===== config.mk =====
export PLATFORM = ihp-sg13g2
export DESIGN_NAME = coin_key_frontend
export DESIGN_NICKNAME = d
export VERILOG_FILES = /design/src/rtl/coin_key_frontend_pkg.sv /design/src/rtl/coin_key_frontend_key_debounce_pulse.sv /design/src/rtl/coin_key_frontend.sv
export SDC_FILE = /design/constraint.sdc
export NUM_CORES = 1
export LEC_CHECK = 0
export BUFFER_PORTS_ARGS = -buffer_cell sg13g2_buf_2
export CAP_MARGIN = 25
export CELL_PAD_IN_SITES_DETAIL_PLACEMENT = 0
export CELL_PAD_IN_SITES_GLOBAL_PLACEMENT = 1
export CORE_MARGIN = 24
export CORE_UTILIZATION = 45
export CTS_BUF_LIST = sg13g2_buf_8
export CTS_CLUSTER_SIZE = 7
export DETAILED_ROUTE_END_ITERATION = 8
export GPL_ROUTABILITY_DRIVEN = 0
export PLACE_DENSITY = 0.81
export SYNTH_ARGS = -nofsm -noshare
export SYNTH_HDL_FRONTEND = slang
export SYNTH_SLANG_ARGS = --single-unit

===== constraint.sdc =====
create_clock -name clk -period 1.7 [get_ports clk]
set_clock_uncertainty 0.05 [all_clocks]
set_input_delay 0.34 -clock clk [delete_from_list [all_inputs] [get_ports clk]]
set_output_delay 0.34 -clock clk [all_outputs]
set_load 0.005 [all_outputs]

===== src/rtl/coin_key_frontend_pkg.sv =====
// coin_key_frontend_pkg: key indices, coin encodings and default 50 MHz timing shared by the front end
package coin_key_frontend_pkg;
   localparam int KEY_C05  = 0;
   localparam int KEY_C10  = 1;
   localparam int KEY_CAN  = 2;
   localparam int KEY_TAKE = 3;
   localparam logic [1:0] COIN_NONE = 2'b00;
   localparam logic [1:0] COIN_05   = 2'b01;
   localparam logic [1:0] COIN_10   = 2'b10;
   localparam int DEF_DEBOUNCE_CYCLES = 2500000;
   localparam int DEF_GAP_CYCLES      = 25000000;
   localparam int DEF_CNT_W           = 25;
   function automatic logic [7:0] sat_inc(input logic [7:0] v);
      return (v == 8'hFF) ? v : v + 8'd1;
   endfunction
endpackage


===== src/rtl/coin_key_frontend_key_debounce_pulse.sv =====
// key_debounce_pulse: two-flop synchroniser, debounce counter, stable level and press pulse for one active-low key
module key_debounce_pulse #(
   parameter int DEBOUNCE_CYCLES = 2500000,
   parameter int CNT_W           = 25
) (
   input  logic clk_i,
   input  logic rst_ni,
   input  logic key_n_i,
   output logic stable_o,
   output logic press_o
);
   logic [1:0]       sync_q;
   logic [CNT_W-1:0] cnt_q, cnt_d;
   logic             stable_q, stable_d, press_q, press_d, mismatch, done;
   always_comb begin
      mismatch = sync_q[1] != stable_q;
      done     = mismatch && (cnt_q == CNT_W'(DEBOUNCE_CYCLES - 1));
      cnt_d    = (mismatch && !done) ? cnt_q + CNT_W'(1) : '0;
      stable_d = done ? sync_q[1] : stable_q;
      // pulse is registered alongside the stable level so it costs no extra cycle
      press_d  = stable_q & ~stable_d;
   end
   always_ff @(posedge clk_i or negedge rst_ni) begin
      if (!rst_ni) begin
         sync_q   <= 2'b11;
         cnt_q    <= '0;
         stable_q <= 1'b1;
         press_q  <= 1'b0;
      end else begin
         sync_q   <= {sync_q[0], key_n_i};
         cnt_q    <= cnt_d;
         stable_q <= stable_d;
         press_q  <= press_d;
      end
   end
   assign stable_o = stable_q;
   assign press_o  = press_q;
endmodule


===== src/rtl/coin_key_frontend.sv =====
// coin_key_frontend: debounces the four vending buttons, arbitrates coin presses and counts accepted coins
module coin_key_frontend
   import coin_key_frontend_pkg::*;
#(
   parameter int DEBOUNCE_CYCLES = DEF_DEBOUNCE_CYCLES,
   parameter int GAP_CYCLES      = DEF_GAP_CYCLES,
   parameter int CNT_W           = DEF_CNT_W
) (
   input  logic       clk,
   input  logic       rst,
   input  logic [3:0] key_n,
   input  logic       coin_en,
   output logic [1:0] coin_val,
   output logic       coin_rej,
   output logic       cancel_n,
   output logic       take_n,
   output logic       cancel_pls,
   output logic [7:0] coin_cnt
);
   logic [3:0]       stable, press;
   logic [1:0]       coin_val_q, coin_val_d;
   logic             coin_rej_q, coin_rej_d, cancel_pls_q, coin_any, acc;
   logic [CNT_W-1:0] gap_q, gap_d;
   logic [7:0]       cnt_q, cnt_d;
   for (genvar i = 0; i < 4; i++) begin : g_key
      key_debounce_pulse #(.DEBOUNCE_CYCLES(DEBOUNCE_CYCLES), .CNT_W(CNT_W)) u_key (
         .clk_i(clk), .rst_ni(rst), .key_n_i(key_n[i]), .stable_o(stable[i]), .press_o(press[i])
      );
   end
   // a single reject covers cancel collision, double coin, disabled coins and hold-off alike
   always_comb begin
      coin_any   = press[KEY_C05] | press[KEY_C10];
      coin_rej_d = coin_any & (press[KEY_CAN] | (press[KEY_C05] & press[KEY_C10]) | ~coin_en | (gap_q != '0));
      acc        = coin_any & ~coin_rej_d;
      coin_val_d = acc ? (press[KEY_C05] ? COIN_05 : COIN_10) : COIN_NONE;
      gap_d      = acc ? CNT_W'(GAP_CYCLES - 1) : (gap_q != '0) ? gap_q - CNT_W'(1) : gap_q;
      cnt_d      = press[KEY_CAN] ? 8'd0 : acc ? sat_inc(cnt_q) : cnt_q;
   end
   always_ff @(posedge clk or negedge rst) begin
      if (!rst) begin
         coin_val_q   <= COIN_NONE;
         coin_rej_q   <= 1'b0;
         cancel_pls_q <= 1'b0;
         gap_q        <= '0;
         cnt_q        <= '0;
      end else begin
         coin_val_q   <= coin_val_d;
         coin_rej_q   <= coin_rej_d;
         cancel_pls_q <= press[KEY_CAN];
         gap_q        <= gap_d;
         cnt_q        <= cnt_d;
      end
   end
   assign coin_val   = coin_val_q;
   assign coin_rej   = coin_rej_q;
   assign cancel_pls = cancel_pls_q;
   assign coin_cnt   = cnt_q;
   assign cancel_n   = stable[KEY_CAN];
   assign take_n     = stable[KEY_TAKE];
endmodule


Word level (Yosys, flattened, before mapping)
Cells that the tools add are included.

cells by class
  $add $sub $neg = 6
  multipliers = 0
  div/mod/pow operators = 0
  $lt $le $gt $ge = 0
  equal/unequal tests = 10
  shifts and indexed selects = 0
  muxes and demuxes = 14
  bitwise operators = 15
  reduce and logical (&&, ||, !) cells = 16

operators with widths
  cell                     number
  $mux W25                 6
  $add A25 B1 Y25 const B  4
  $eq A25 B22 Y1 const B   4
  $reduce_bool A25 Y1      1
  $sub A25 B1 Y25 const B  1
  $mux W8                  3
  $add A8 B1 Y8 const B    1
  $eq A8 B8 Y1 const B     1
  $logic_and A1 B1 Y1      8
  $and A1 B1 Y1            6
  $not A1 Y1               5
  $logic_not A1 Y1         4
  $mux W2                  2
  $ne A1 B1 Y1             4
  $or A1 B1 Y1             4
  $reduce_bool A2 Y1       2
  $mux W1                  3
  $ne A2 B1 Y1 const B     1
  $reduce_and A2 Y1        1

storage, ports and cells
  bits in registers = 152
  latch bits = 0
  bits in writable memories = 0
  memory bits (read-only) = 0
  output and inout bits = 14
  memories = 0

Depth between registers and ports, before layout
Gate-level depths: netlist (run 1).

  depth after elaboration = 9
  gate-level depth with buffers = 9
  mapped depth without buffers = 5

By module
A second synthesis (run 1) with hierarchy kept.

unflattened totals
  cells, all modules = 804
  area total of the unflattened synthesis = 14477.1 sq um

by module, submodules not included
  module              instances  cells an instance  area an instance (sq um)
  key_debounce_pulse  4          159                2815.9
  coin_key_frontend   1          168                3213.3

Worst setup path after synthesis (run 1)
OpenSTA, ideal clock, no wires.

  path kind = flip-flop to flip-flop
  start point = register gap_q[0]
  end point = register gap_q[20]
  library setup time = 123 ps
  data arrival time = 1129 ps
  required time = 1527 ps
  slack = 398 ps
  stages on the path, launching flop included = 7
  path buffers = 1
  clock period less this slack = 1302 ps
  cell sequence = dfrbpq_1 > nor4_2 > nand3_1 > buf_4 > nor4_2 > or2_1 > o21ai_1

on the way
  cells in the longest elaborated chain, start to end = 6

ends and longest elaborated chain
  element                                                                  line                     RTL
  from (decl)                                                              coin_key_frontend.sv:23  logic [CNT_W-1:0] gap_q, gap_d;
  from (signal assigned)                                                   coin_key_frontend.sv:50  gap_q <= gap_d;
  parallel branches: the longest is 6 deep, another holds $sub A25 B1 Y25  -

Parallel ways; which one is timed is not known. The select of a mux whose other input is x is not followed.
A chain may end at the register's enable or synchronous reset.

Worst setup path after layout (run 1)
  start point = register gap_q[20]
  end point = register cnt_q[2] (netlist: coin_cnt[2])

on the way
  cells in the longest elaborated chain, start to end = 7

ends and longest elaborated chain
  element                              line                     RTL
  $reduce_bool A25 Y1                  coin_key_frontend.sv:33  coin_rej_d = coin_any & (press[KEY_CAN] | (press[KEY_C05] & press[KEY_C10]) | ~coin_en | (gap_q != '0));
  $or A1 B1 Y1                         coin_key_frontend.sv:33
  $and A1 B1 Y1                        coin_key_frontend.sv:33
  $not A1 Y1                           coin_key_frontend.sv:34  acc = coin_any & ~coin_rej_d;
  $and A1 B1 Y1                        coin_key_frontend.sv:34
  $reduce_bool A2 Y1 (no source line)  -
  $reduce_and A2 Y1 (no source line)   -
  to (signal assigned)                 coin_key_frontend.sv:51  cnt_q <= cnt_d;
  to (decl)                            coin_key_frontend.sv:24  logic [7:0] cnt_q, cnt_d;

Every way passes these cells.

==> flow_summary.toml, run 1 <==
[detailed_routing]
viasPerCell = 6.47
remaining_drc_errors = 0
wl_metal3_mm = 8.64
wirelength_metal2_mm = 11.3
ant_nets = 0
routed_wl_mm = 20.4
drt_iter0_drc = 236
first_pass_iters = 4
wl_metal4_microns = 413
routedWlPerCell_microns = 24.6
vias = 5357

[run]
cap_violations = 0

[synth]
synth_top_area_share_pct = 55.5
synth_top_cell_by_area = "dfrbpq_1"
yosys_warnings = 1
synth.most_common_cell = "dfrbpq_1"
synth_cell_types = 30
avgSynthCellArea_sq_um = 18.2
syn_inst = 737
ys_seq_elements = 152
syn_nets = 744
synth_top_flop_cell = "dfrbpq_1"
synth-seq-area-share_pct = 55.5
synth_area_leaders = "dfrbpq_1 56%, xor2_1 8.3%, nor2_1 5.8%"
yosys-top-cells-count = "152 x dfrbpq_1, 108 x nor2_1, 77 x xor2_1"
synth_area_sq_um = 13400

[cts]
cts-hold-fix-buffers = 0
cts_setup_buffers = 0
cts_buffer_depth = 3
clk_latency_ps = 310
cts_tree = "done"
numCtsBuffers = 49
cts.repair.resized = 0
clkTransAtPathRegs_ps = 30
cts_sinks = 152
cts.htree.levels = 5
cts_root_buffer = "buf_8"

[timing]
final_max_slew_viol_count = 0
hold_viol_final = 0
fin_crit_sh_pct = 90.9
maxSlewHeadroom_pct = 85.1
fmax_mhz = 647
tns_ps = 0
setup_viol_count_final = 0
drv_fanout = 1
rsz0062_at_grt = "false"
min_period_ps = 1540
tightest_slew_ps = 373
holdWs_ps = 91.0

[floorplan]
io_pins = 21
start_util_pct = 45.8
taps = 0
core_area_sq_um = 29300
die_y_microns = 221
fp.dieW_microns = 221
die_area_sq_um = 48700
row_count = 45

[global_routing]
grt_usage_pct = 5.91
grt_pass1_wl_mm = 34.5
grt_overflow = 0
grt_max_degree = 17
grt_pass1_vias = 5619
antenna_found_initial = 0

[cells_and_area]
area.growth.synth_to_final_pct = 10.9
nets = 829
n_fill_cell = 1626
seq_area_sq_um = 7450
diodes = 0
drive_above_1_share_pct = 11.4
multi_input_area_sq_um = 5450

[outcome]
violations = "max-fanout violations"
outcome = "finished, violations left"

[critical_path]
cp-start-kind = "flop"
startpoint = "gap_q[20]$_DFFE_PN0P_"
cp-end-kind = "flop"
cp.arrival_ps = 1670
critPathKind = "flop to flop"
reg2reg_from = "gap_q[20]$_DFFE_PN0P_"
crit_fanout = 8
cp.required_ps = 1830

[power]
p_clk_share_pct = 39.4
ir_worst_vdd_mv = 7.39
leakagePower_nw = 982
p_int_mw = 6.96
power.density_nw_per_um2 = 548
p_seq_share_pct = 59.1
sw_frac_of_total_pct = 14.7
p_sw_mw = 1.20
p_total_mw = 8.16
comb_power_share_pct = 1.5

[min_path]
hold_class = "primary input to flop"
min_from = "key_n[3]"

[placed_design]
io_buffers = 20
dp_hpwl_mm = 14.7
[worst paths after layout]
path / to / cells after the start / slack, ps
setup / recovery: coin_cnt[2]$_DFFE_PN0P_ / 6 / 160
hold / removal: g_key[3].u_key.sync_q[0]$_DFF_PN1_ / 2 / 90
setup reg to reg: coin_cnt[2]$_DFFE_PN0P_ / 6 / 160
hold reg to reg: g_key[3].u_key.sync_q[1]$_DFF_PN1_ / 0 / 140
max in group asynchronous: coin_val[1]$_DFF_PN0_ / 4 / 830
min in group asynchronous: g_key[3].u_key.cnt_q[3]$_DFF_PN0_ / 2 / 330
[layout make-up]
type / count / share of cell area (%)
timing repair buffer: 80 / 4.50
clock buffer: 49 / 7.77
clock inverter: 8 / 0.293
sequential: 152 / 50.0
inverter: 22 / 0.805
multi-input combinational: 517 / 36.6
[state kept, by name, summed over array words and instances, names as in the netlist]
register,cells
coin_cnt,8
g_key.u_key.sync_q,8
g_key.u_key.cnt_q,100
g_key.u_key.press_o,3
coin_rej,1
cancel_pls,1
coin_val,2
gap_q,25
g_key.u_key.stable_o,4
[worst max-delay path, cell delays in order (launching register included)]
cell and delay [ps]:
dfrbpq_1 210, nor4_2 240, and3_1 250, nand3_1 310, buf_1 150, or3_1 150
a21oi_1 70
[metrics by stage]
| step | util [%] | setup WS, ps | instances | instance area [sq um] |
|---|---|---|---|---|
| global placement | 46.6 | 170 | 767 | 13700 |
| floorplan | - | 398 | 737 | 13400 |
| finish | 50.8 | 155 | 828 | 14900 |
| CTS | 50.7 | 83.2 | 824 | 14900 |
| global route | 50.8 | 28.4 | 828 | 14900 |
| detailed placement | 46.6 | 87.4 | 767 | 13700 |
[kinds of logic after synthesis]
family                 synth area share [%]
XOR/XNOR                               11.4
buffers and inverters                  3.88
multiplexers                          0.676
flip-flops                             55.5
AO/OA/AOI/OAI                          3.25
AND/OR/NAND/NOR                        25.3
[power groups by stage]
stage	logic (mW)	clock network, mW	registers (mW)
floorplan	0.0478	0	4.86
global placement	0.117	0	4.86
detailed placement	0.122	0	4.86
CTS	0.123	3.26	4.82
global route	0.135	3.44	4.82
finish	0.120	3.21	4.82
[metal layers]
metal	vias up	global-route usage, %	part of all wire [%]
Metal2	2479	15.3	56
Metal5	-	0	0
Metal1	2809	-	-
Metal4	0	0.164	2.0
Metal3	69	8.90	42
[layout by cell type, fill, tap and decap left out, types with 5 or more instances in the layout]
cell | Yosys | layout
buf_1 | 23 | 47
dfrbpq_1 | 152 | 152
mux2_1 | 5 | 5
nor2_1 | 108 | 108
or3_1 | 8 | 8
a21o_1 | 5 | 5
nor4_1 | 20 | 20
a21oi_1 | 15 | 15
nand3_1 | 44 | 44
and4_1 | 13 | 13
buf_2 | 20 | 31
xor2_1 | 77 | 77
nand4_1 | 45 | 45
o21ai_1 | 22 | 22
inv_1 | 22 | 30
or2_1 | 6 | 6
nor4_2 | 8 | 8
buf_8 | 1 | 51
nor3_1 | 16 | 16
xnor2_1 | 28 | 28
and2_1 | 16 | 16
nand2_1 | 45 | 45
nor2b_1 | 8 | 8
and3_1 | 6 | 6
nand2b_1 | 11 | 11
No activity file was read; power rests on OpenSTA's default activity.
==> run 2: changes to the inputs <==
==> constraint.sdc (replaced) <==
create_clock -name clk -period 1.7 [get_ports clk]
set_clock_uncertainty 0.05 [all_clocks]
set_input_delay 0.085 -clock clk [delete_from_list [all_inputs] [get_ports clk]]
set_output_delay 0.085 -clock clk [all_outputs]
set_load 0.005 [all_outputs]
==> run 2 against run 1 <==
Against the previous run:
- the flow still finishes with violations (max-fanout violations)
- die area unchanged
- sequential share of layout area shrank 0.24 points
- final cell count rose by 0.60%
- critical endpoint is now coin_cnt[3]$_DFFE_PN0P_
==> flow_summary.toml, run 2 (synthesized netlist as in run 1, its figures left out) <==
[timing]
final_max_slew_viol_count = 0
tightest_slew_ps = 330
rsz0062_at_grt = "false"
tns_ps = 0
holdWs_ps = 87.7
min_period_ps = 1500
drv_fanout = 1
fin_crit_sh_pct = 88.3
maxSlewHeadroom_pct = 86.9
fmax_mhz = 666
setup_viol_count_final = 0
setup_ws_ps = 198
hold_viol_final = 0

[cts]
numCtsBuffers = 49
cts.htree.levels = 5
cts_tree = "done"
cts_buffer_depth = 3
cts_root_buffer = "buf_8"
clk_latency_ps = 300
cts_sinks = 152
clkTransAtPathRegs_ps = 20

[global_routing]
grt_max_degree = 17
grt_usage_pct = 5.63
grt_overflow = 0
grt_pass1_vias = 5531
grt_pass1_wl_mm = 33.0
antenna_found_initial = 0

[critical_path]
critPathKind = "flop to flop"
cp.required_ps = 1820
cp.arrival_ps = 1620
cp-start-kind = "flop"
cp-end-kind = "flop"
crit_fanout = 6

[floorplan]
taps = 0
core_area_sq_um = 29300
die_y_microns = 221
row_count = 45
fp.dieW_microns = 221
io_pins = 21
start_util_pct = 45.8
die_area_sq_um = 48700

[cells_and_area]
reg_top3 = "g_key.u_key.cnt_q (100), gap_q (25)"
area.growth.synth_to_final_pct = 11.5
final_common_cell = "dfrbpq_1"
layout_common_cells = "152 x dfrbpq_1, 108 x nor2_1, 77 x xor2_1"
fin_area_sq_um = 15000
nets = 834
n_fill_cell = 1636
diodes = 0
top_register = "g_key.u_key.cnt_q"
drive_above_1_share_pct = 10.6
largest_reg_flops = 100

[detailed_routing]
wl_metal4_microns = 417
viasPerCell = 6.33
routedWlPerCell_microns = 23.8
first_pass_iters = 4
remaining_drc_errors = 0
drt_iter0_drc = 239
wirelength_metal2_mm = 11.1
ant_nets = 0
wl_metal3_mm = 8.35
routed_wl_mm = 19.8
vias = 5277

[power]
leakagePower_nw = 972
power.density_nw_per_um2 = 544
ir_worst_vdd_mv = 7.13
p_total_mw = 8.14

[outcome]
violations = "max-fanout violations"
outcome = "finished, violations left"

[run]
cap_violations = 0

[placed_design]
dpl_worst_slack_ps = 114
dp_hpwl_mm = 14.4
io_buffers = 20
placed_area_sq_um = 13600

[min_path]
hold_class = "primary input to flop"
-- run 2: changes by cell type in the layout (fill, tap and decap cells not counted), sizes merged --
cell	change
dlygate4sd3	+5
-- run 2: stage by stage --
stage	util, %	cells
after floorplan	-	737
after global placement	46.5	767
after detailed placement	46.5	767
after CTS	50.9	829
after global routing	51.0	833
final	51.0	833
-- run 2: worst paths after layout --
check / start / end / cells after the start / slack (ps)
max: gap_q[16]$_DFFE_PN0P_ / coin_cnt[3]$_DFFE_PN0P_ / 6 / 200
max reg2reg: gap_q[16]$_DFFE_PN0P_ / coin_cnt[3]$_DFFE_PN0P_ / 6 / 200
min: coin_en / coin_val[0]$_DFF_PN0_ / 4 / 90
min reg2reg: g_key[2].u_key.sync_q[0]$_DFF_PN1_ / g_key[2].u_key.sync_q[1]$_DFF_PN1_ / 0 / 140
max in group asynchronous: rst / g_key[0].u_key.cnt_q[17]$_DFF_PN0_ / 5 / 610
min in group asynchronous: rst / coin_cnt[4]$_DFFE_PN0P_ / 2 / 360
-- run 2: area by class of cell --
| class | count | area [sq um] | share of cell area (%) |
|---|---|---|---|
| inverters | 22 | 120 | 0.801 |
| multi-input cells | 517 | 5460 | 36.5 |
| flip-flops and latches | 152 | 7450 | 49.8 |
| clock buffers | 49 | 1160 | 7.73 |
| clock inverters | 8 | 43.5 | 0.291 |
| repair buffers | 85 | 729 | 4.88 |
-- run 2: critical path, cell delays in order, from the launching register on --
cell	delay, ps
dfrbpq_1	210
nor4_2	220
and3_1	220
nand3_1	270
buf_1	160
or3_1	150
a21oi_1	80
-- run 2: what timing repair did --
| action | 4_1_cts | 5_1_grt |
|---|---|---|
| hold buffers | 5 | 0 |
| gates resized for setup | 0 | 1 |
| endpoints found under the hold margin | 6 | 0 |
| setup endpoints to repair | 0 | 41 |
| setup buffers | 0 | 4 |
-- run 2: report_power, final --
part | internal (mW) | switching [mW]
clock | 2.12 | 1.07
sequential | 4.80 | 0.0187
combinational | 0.0414 | 0.0836
total | 6.97 | 1.17
-- run 2: routing by layer --
layer   track usage, %  vias to the layer above  part of all wire, %
Metal5               0                        -                    0
Metal4               0                        0                  2.1
Metal3            8.71                       76                   42
Metal2            14.4                     2379                   56
Metal1               -                     2822                    -
==> run 3: changes to the inputs <==
--- a/config.mk
+++ b/config.mk
@@ -5,17 +5,16 @@
 export SDC_FILE = /design/constraint.sdc
 export NUM_CORES = 1
 export LEC_CHECK = 0
+export ABC_CLOCK_PERIOD_IN_PS = 1700
 export BUFFER_PORTS_ARGS = -buffer_cell sg13g2_buf_2
 export CAP_MARGIN = 25
-export CELL_PAD_IN_SITES_DETAIL_PLACEMENT = 0
-export CELL_PAD_IN_SITES_GLOBAL_PLACEMENT = 1
 export CORE_MARGIN = 24
 export CORE_UTILIZATION = 45
 export CTS_BUF_LIST = sg13g2_buf_8
 export CTS_CLUSTER_SIZE = 7
 export DETAILED_ROUTE_END_ITERATION = 8
 export GPL_ROUTABILITY_DRIVEN = 0
-export PLACE_DENSITY = 0.81
+export PLACE_DENSITY = 0.7
 export SYNTH_ARGS = -nofsm -noshare
 export SYNTH_HDL_FRONTEND = slang
 export SYNTH_SLANG_ARGS = --single-unit
==> run 3 against run 2 <==
Against the previous run:
- first-iteration DRC count fell by 1.3%
- critical path type unchanged
- non-clock buffer count did not move
- largest cell class unchanged
- worst hold slack got worse by 2.4 ps
- core utilization fell by 0.093 points
- the run still ends with max-fanout violations unresolved
- flip-flop and latch count did not move
- count of clock-buffer cells in the layout did not move
- die area did not move
- global-route usage fell by 0.22 points
==> flow_summary.toml, run 3 (synthesized netlist as in run 1, its figures left out) <==
[timing]
drv_fanout = 1
setup_ws_ps = 148
final_max_slew_viol_count = 0
rsz0062_at_grt = "false"
hold_viol_final = 0
min_period_ps = 1550
tns_ps = 0
setup_viol_count_final = 0
fin_crit_sh_pct = 91.3
tightest_slew_ps = 423
maxSlewHeadroom_pct = 83.1
fmax_mhz = 644

[cts]
cts_root_buffer = "buf_8"
cts_sinks = 152
numCtsBuffers = 49
clkTransAtPathRegs_ps = 30
cts.htree.levels = 5
cts_buffer_depth = 3
clk_latency_ps = 310
cts_tree = "done"

[cells_and_area]
diodes = 0
top_register = "g_key.u_key.cnt_q"
fin_area_sq_um = 14900
reg_top3 = "g_key.u_key.cnt_q (100), gap_q (25)"
area.growth.synth_to_final_pct = 11.3
layout_common_cells = "152 x dfrbpq_1, 108 x nor2_1, 77 x xor2_1"
post-route-util_pct = 50.9
largest_reg_flops = 100
n_fill_cell = 1604
nets = 834
drive_above_1_share_pct = 10.7
final_common_cell = "dfrbpq_1"

[global_routing]
antenna_found_initial = 0
grt_pass1_vias = 5310
grt_max_degree = 17
grt_usage_pct = 5.41
grt_overflow = 0
grt_pass1_wl_mm = 31.7

[critical_path]
reg2reg_slack_ps = 150
cp.arrival_ps = 1680
crit_fanout = 7
cp-start-kind = "flop"
cp-end-kind = "flop"
cp.required_ps = 1830
reg2reg_from = "g_key[3].u_key.cnt_q[0]$_DFF_PN0_"
r2r_end = "g_key[3].u_key.cnt_q[16]$_DFF_PN0_"
critPathKind = "flop to flop"
r2r_cells = 6

[detailed_routing]
vias = 5267
first_pass_iters = 4
routedWlPerCell_microns = 23.2
viasPerCell = 6.32
remaining_drc_errors = 0
ant_nets = 0
routed_wl_mm = 19.3
drt_iter0_drc = 236

[floorplan]
io_pins = 21
start_util_pct = 45.8
die_area_sq_um = 48700
core_area_sq_um = 29300
fp.dieW_microns = 221
taps = 0
die_y_microns = 221
row_count = 45

[run]
cap_violations = 0

[min_path]
min_from = "coin_en"
hold_path_end = "coin_val[0]$_DFF_PN0_"
hold_class = "primary input to flop"
whs_path_depth = 4

[placed_design]
io_buffers = 20
dpl_worst_slack_ps = 132
dp_hpwl_mm = 13.8
placed_area_sq_um = 13600

[power]
leakagePower_nw = 982
power.density_nw_per_um2 = 547
ir_worst_vdd_mv = 7.02

[outcome]
violations = "max-fanout violations"
outcome = "finished, violations left"
[run 3: final cells by class]
| cell class | instances | area, sq um | area share, % |
|---|---|---|---|
| timing repair buffer | 85 | 713 | 4.78 |
| clock inverter | 8 | 43.5 | 0.292 |
| multi-input combinational | 517 | 5450 | 36.5 |
| inverter | 22 | 120 | 0.802 |
| sequential | 152 | 7450 | 49.9 |
| clock buffer | 49 | 1160 | 7.74 |
[run 3: where the power goes]
part	internal (mW)	switching, mW	total [mW]
registers	4.80	0.0189	4.82
clock network	2.12	1.09	3.21
logic	0.0420	0.0851	0.127
total	6.97	1.19	8.16
[run 3: per-stage QoR]
stage	hold WS, ps	instances	total power, mW
6_report	85.3	833	8.16
5_1_grt	94.2	833	8.38
4_1_cts	80.4	831	8.20
3_5_place_dp	136	769	4.98
3_3_place_gp	135	769	4.98
2_1_floorplan	85.8	737	4.91
[run 3: per-layer routing]
layer	GRT usage (%)	vias up	part of all wire [%]	wire (microns)
Metal5	0	-	0	0
Metal2	13.5	2407	56	10900
Metal1	-	2817	-	-
Metal3	8.62	43	43	8260
Metal4	0	0	0.79	153
[run 3: worst max path at each step]
| stage | startpoint | to | slack [ps] | cells past startpoint |
|---|---|---|---|---|
| detailed placement | g_key[3].u_key.cnt_q[0]$_DFF_PN0_ | g_key[3].u_key.cnt_q[22]$_DFF_PN0_ | 130 | 5 |
| CTS | g_key[3].u_key.cnt_q[0]$_DFF_PN0_ | g_key[3].u_key.cnt_q[22]$_DFF_PN0_ | 130 | 5 |
| global route | g_key[2].u_key.cnt_q[0]$_DFF_PN0_ | g_key[2].u_key.cnt_q[3]$_DFF_PN0_ | 30 | 6 |
| global placement | g_key[3].u_key.cnt_q[0]$_DFF_PN0_ | g_key[3].u_key.cnt_q[16]$_DFF_PN0_ | 210 | 5 |
| finish | g_key[3].u_key.cnt_q[0]$_DFF_PN0_ | g_key[3].u_key.cnt_q[16]$_DFF_PN0_ | 150 | 6 |
| floorplan | gap_q[0]$_DFFE_PN0P_ | gap_q[20]$_DFFE_PN0P_ | 400 | 6 |
[run 3: worst max-delay path, cell delays in order, from the launching register on]
cell and delay, ps:
dfrbpq_1 230, nand4_1 190, nor4_1 410, buf_2 220, nand4_1 140, xor2_1 120, nor2_1 60
[run 3: timing repair]
item,4_1_cts,5_1_grt
hold buffers,5,0
setup buffers,0,2
hold endpoints to repair,6,0
endpoints found under the setup margin,0,4
gates resized for setup,0,0
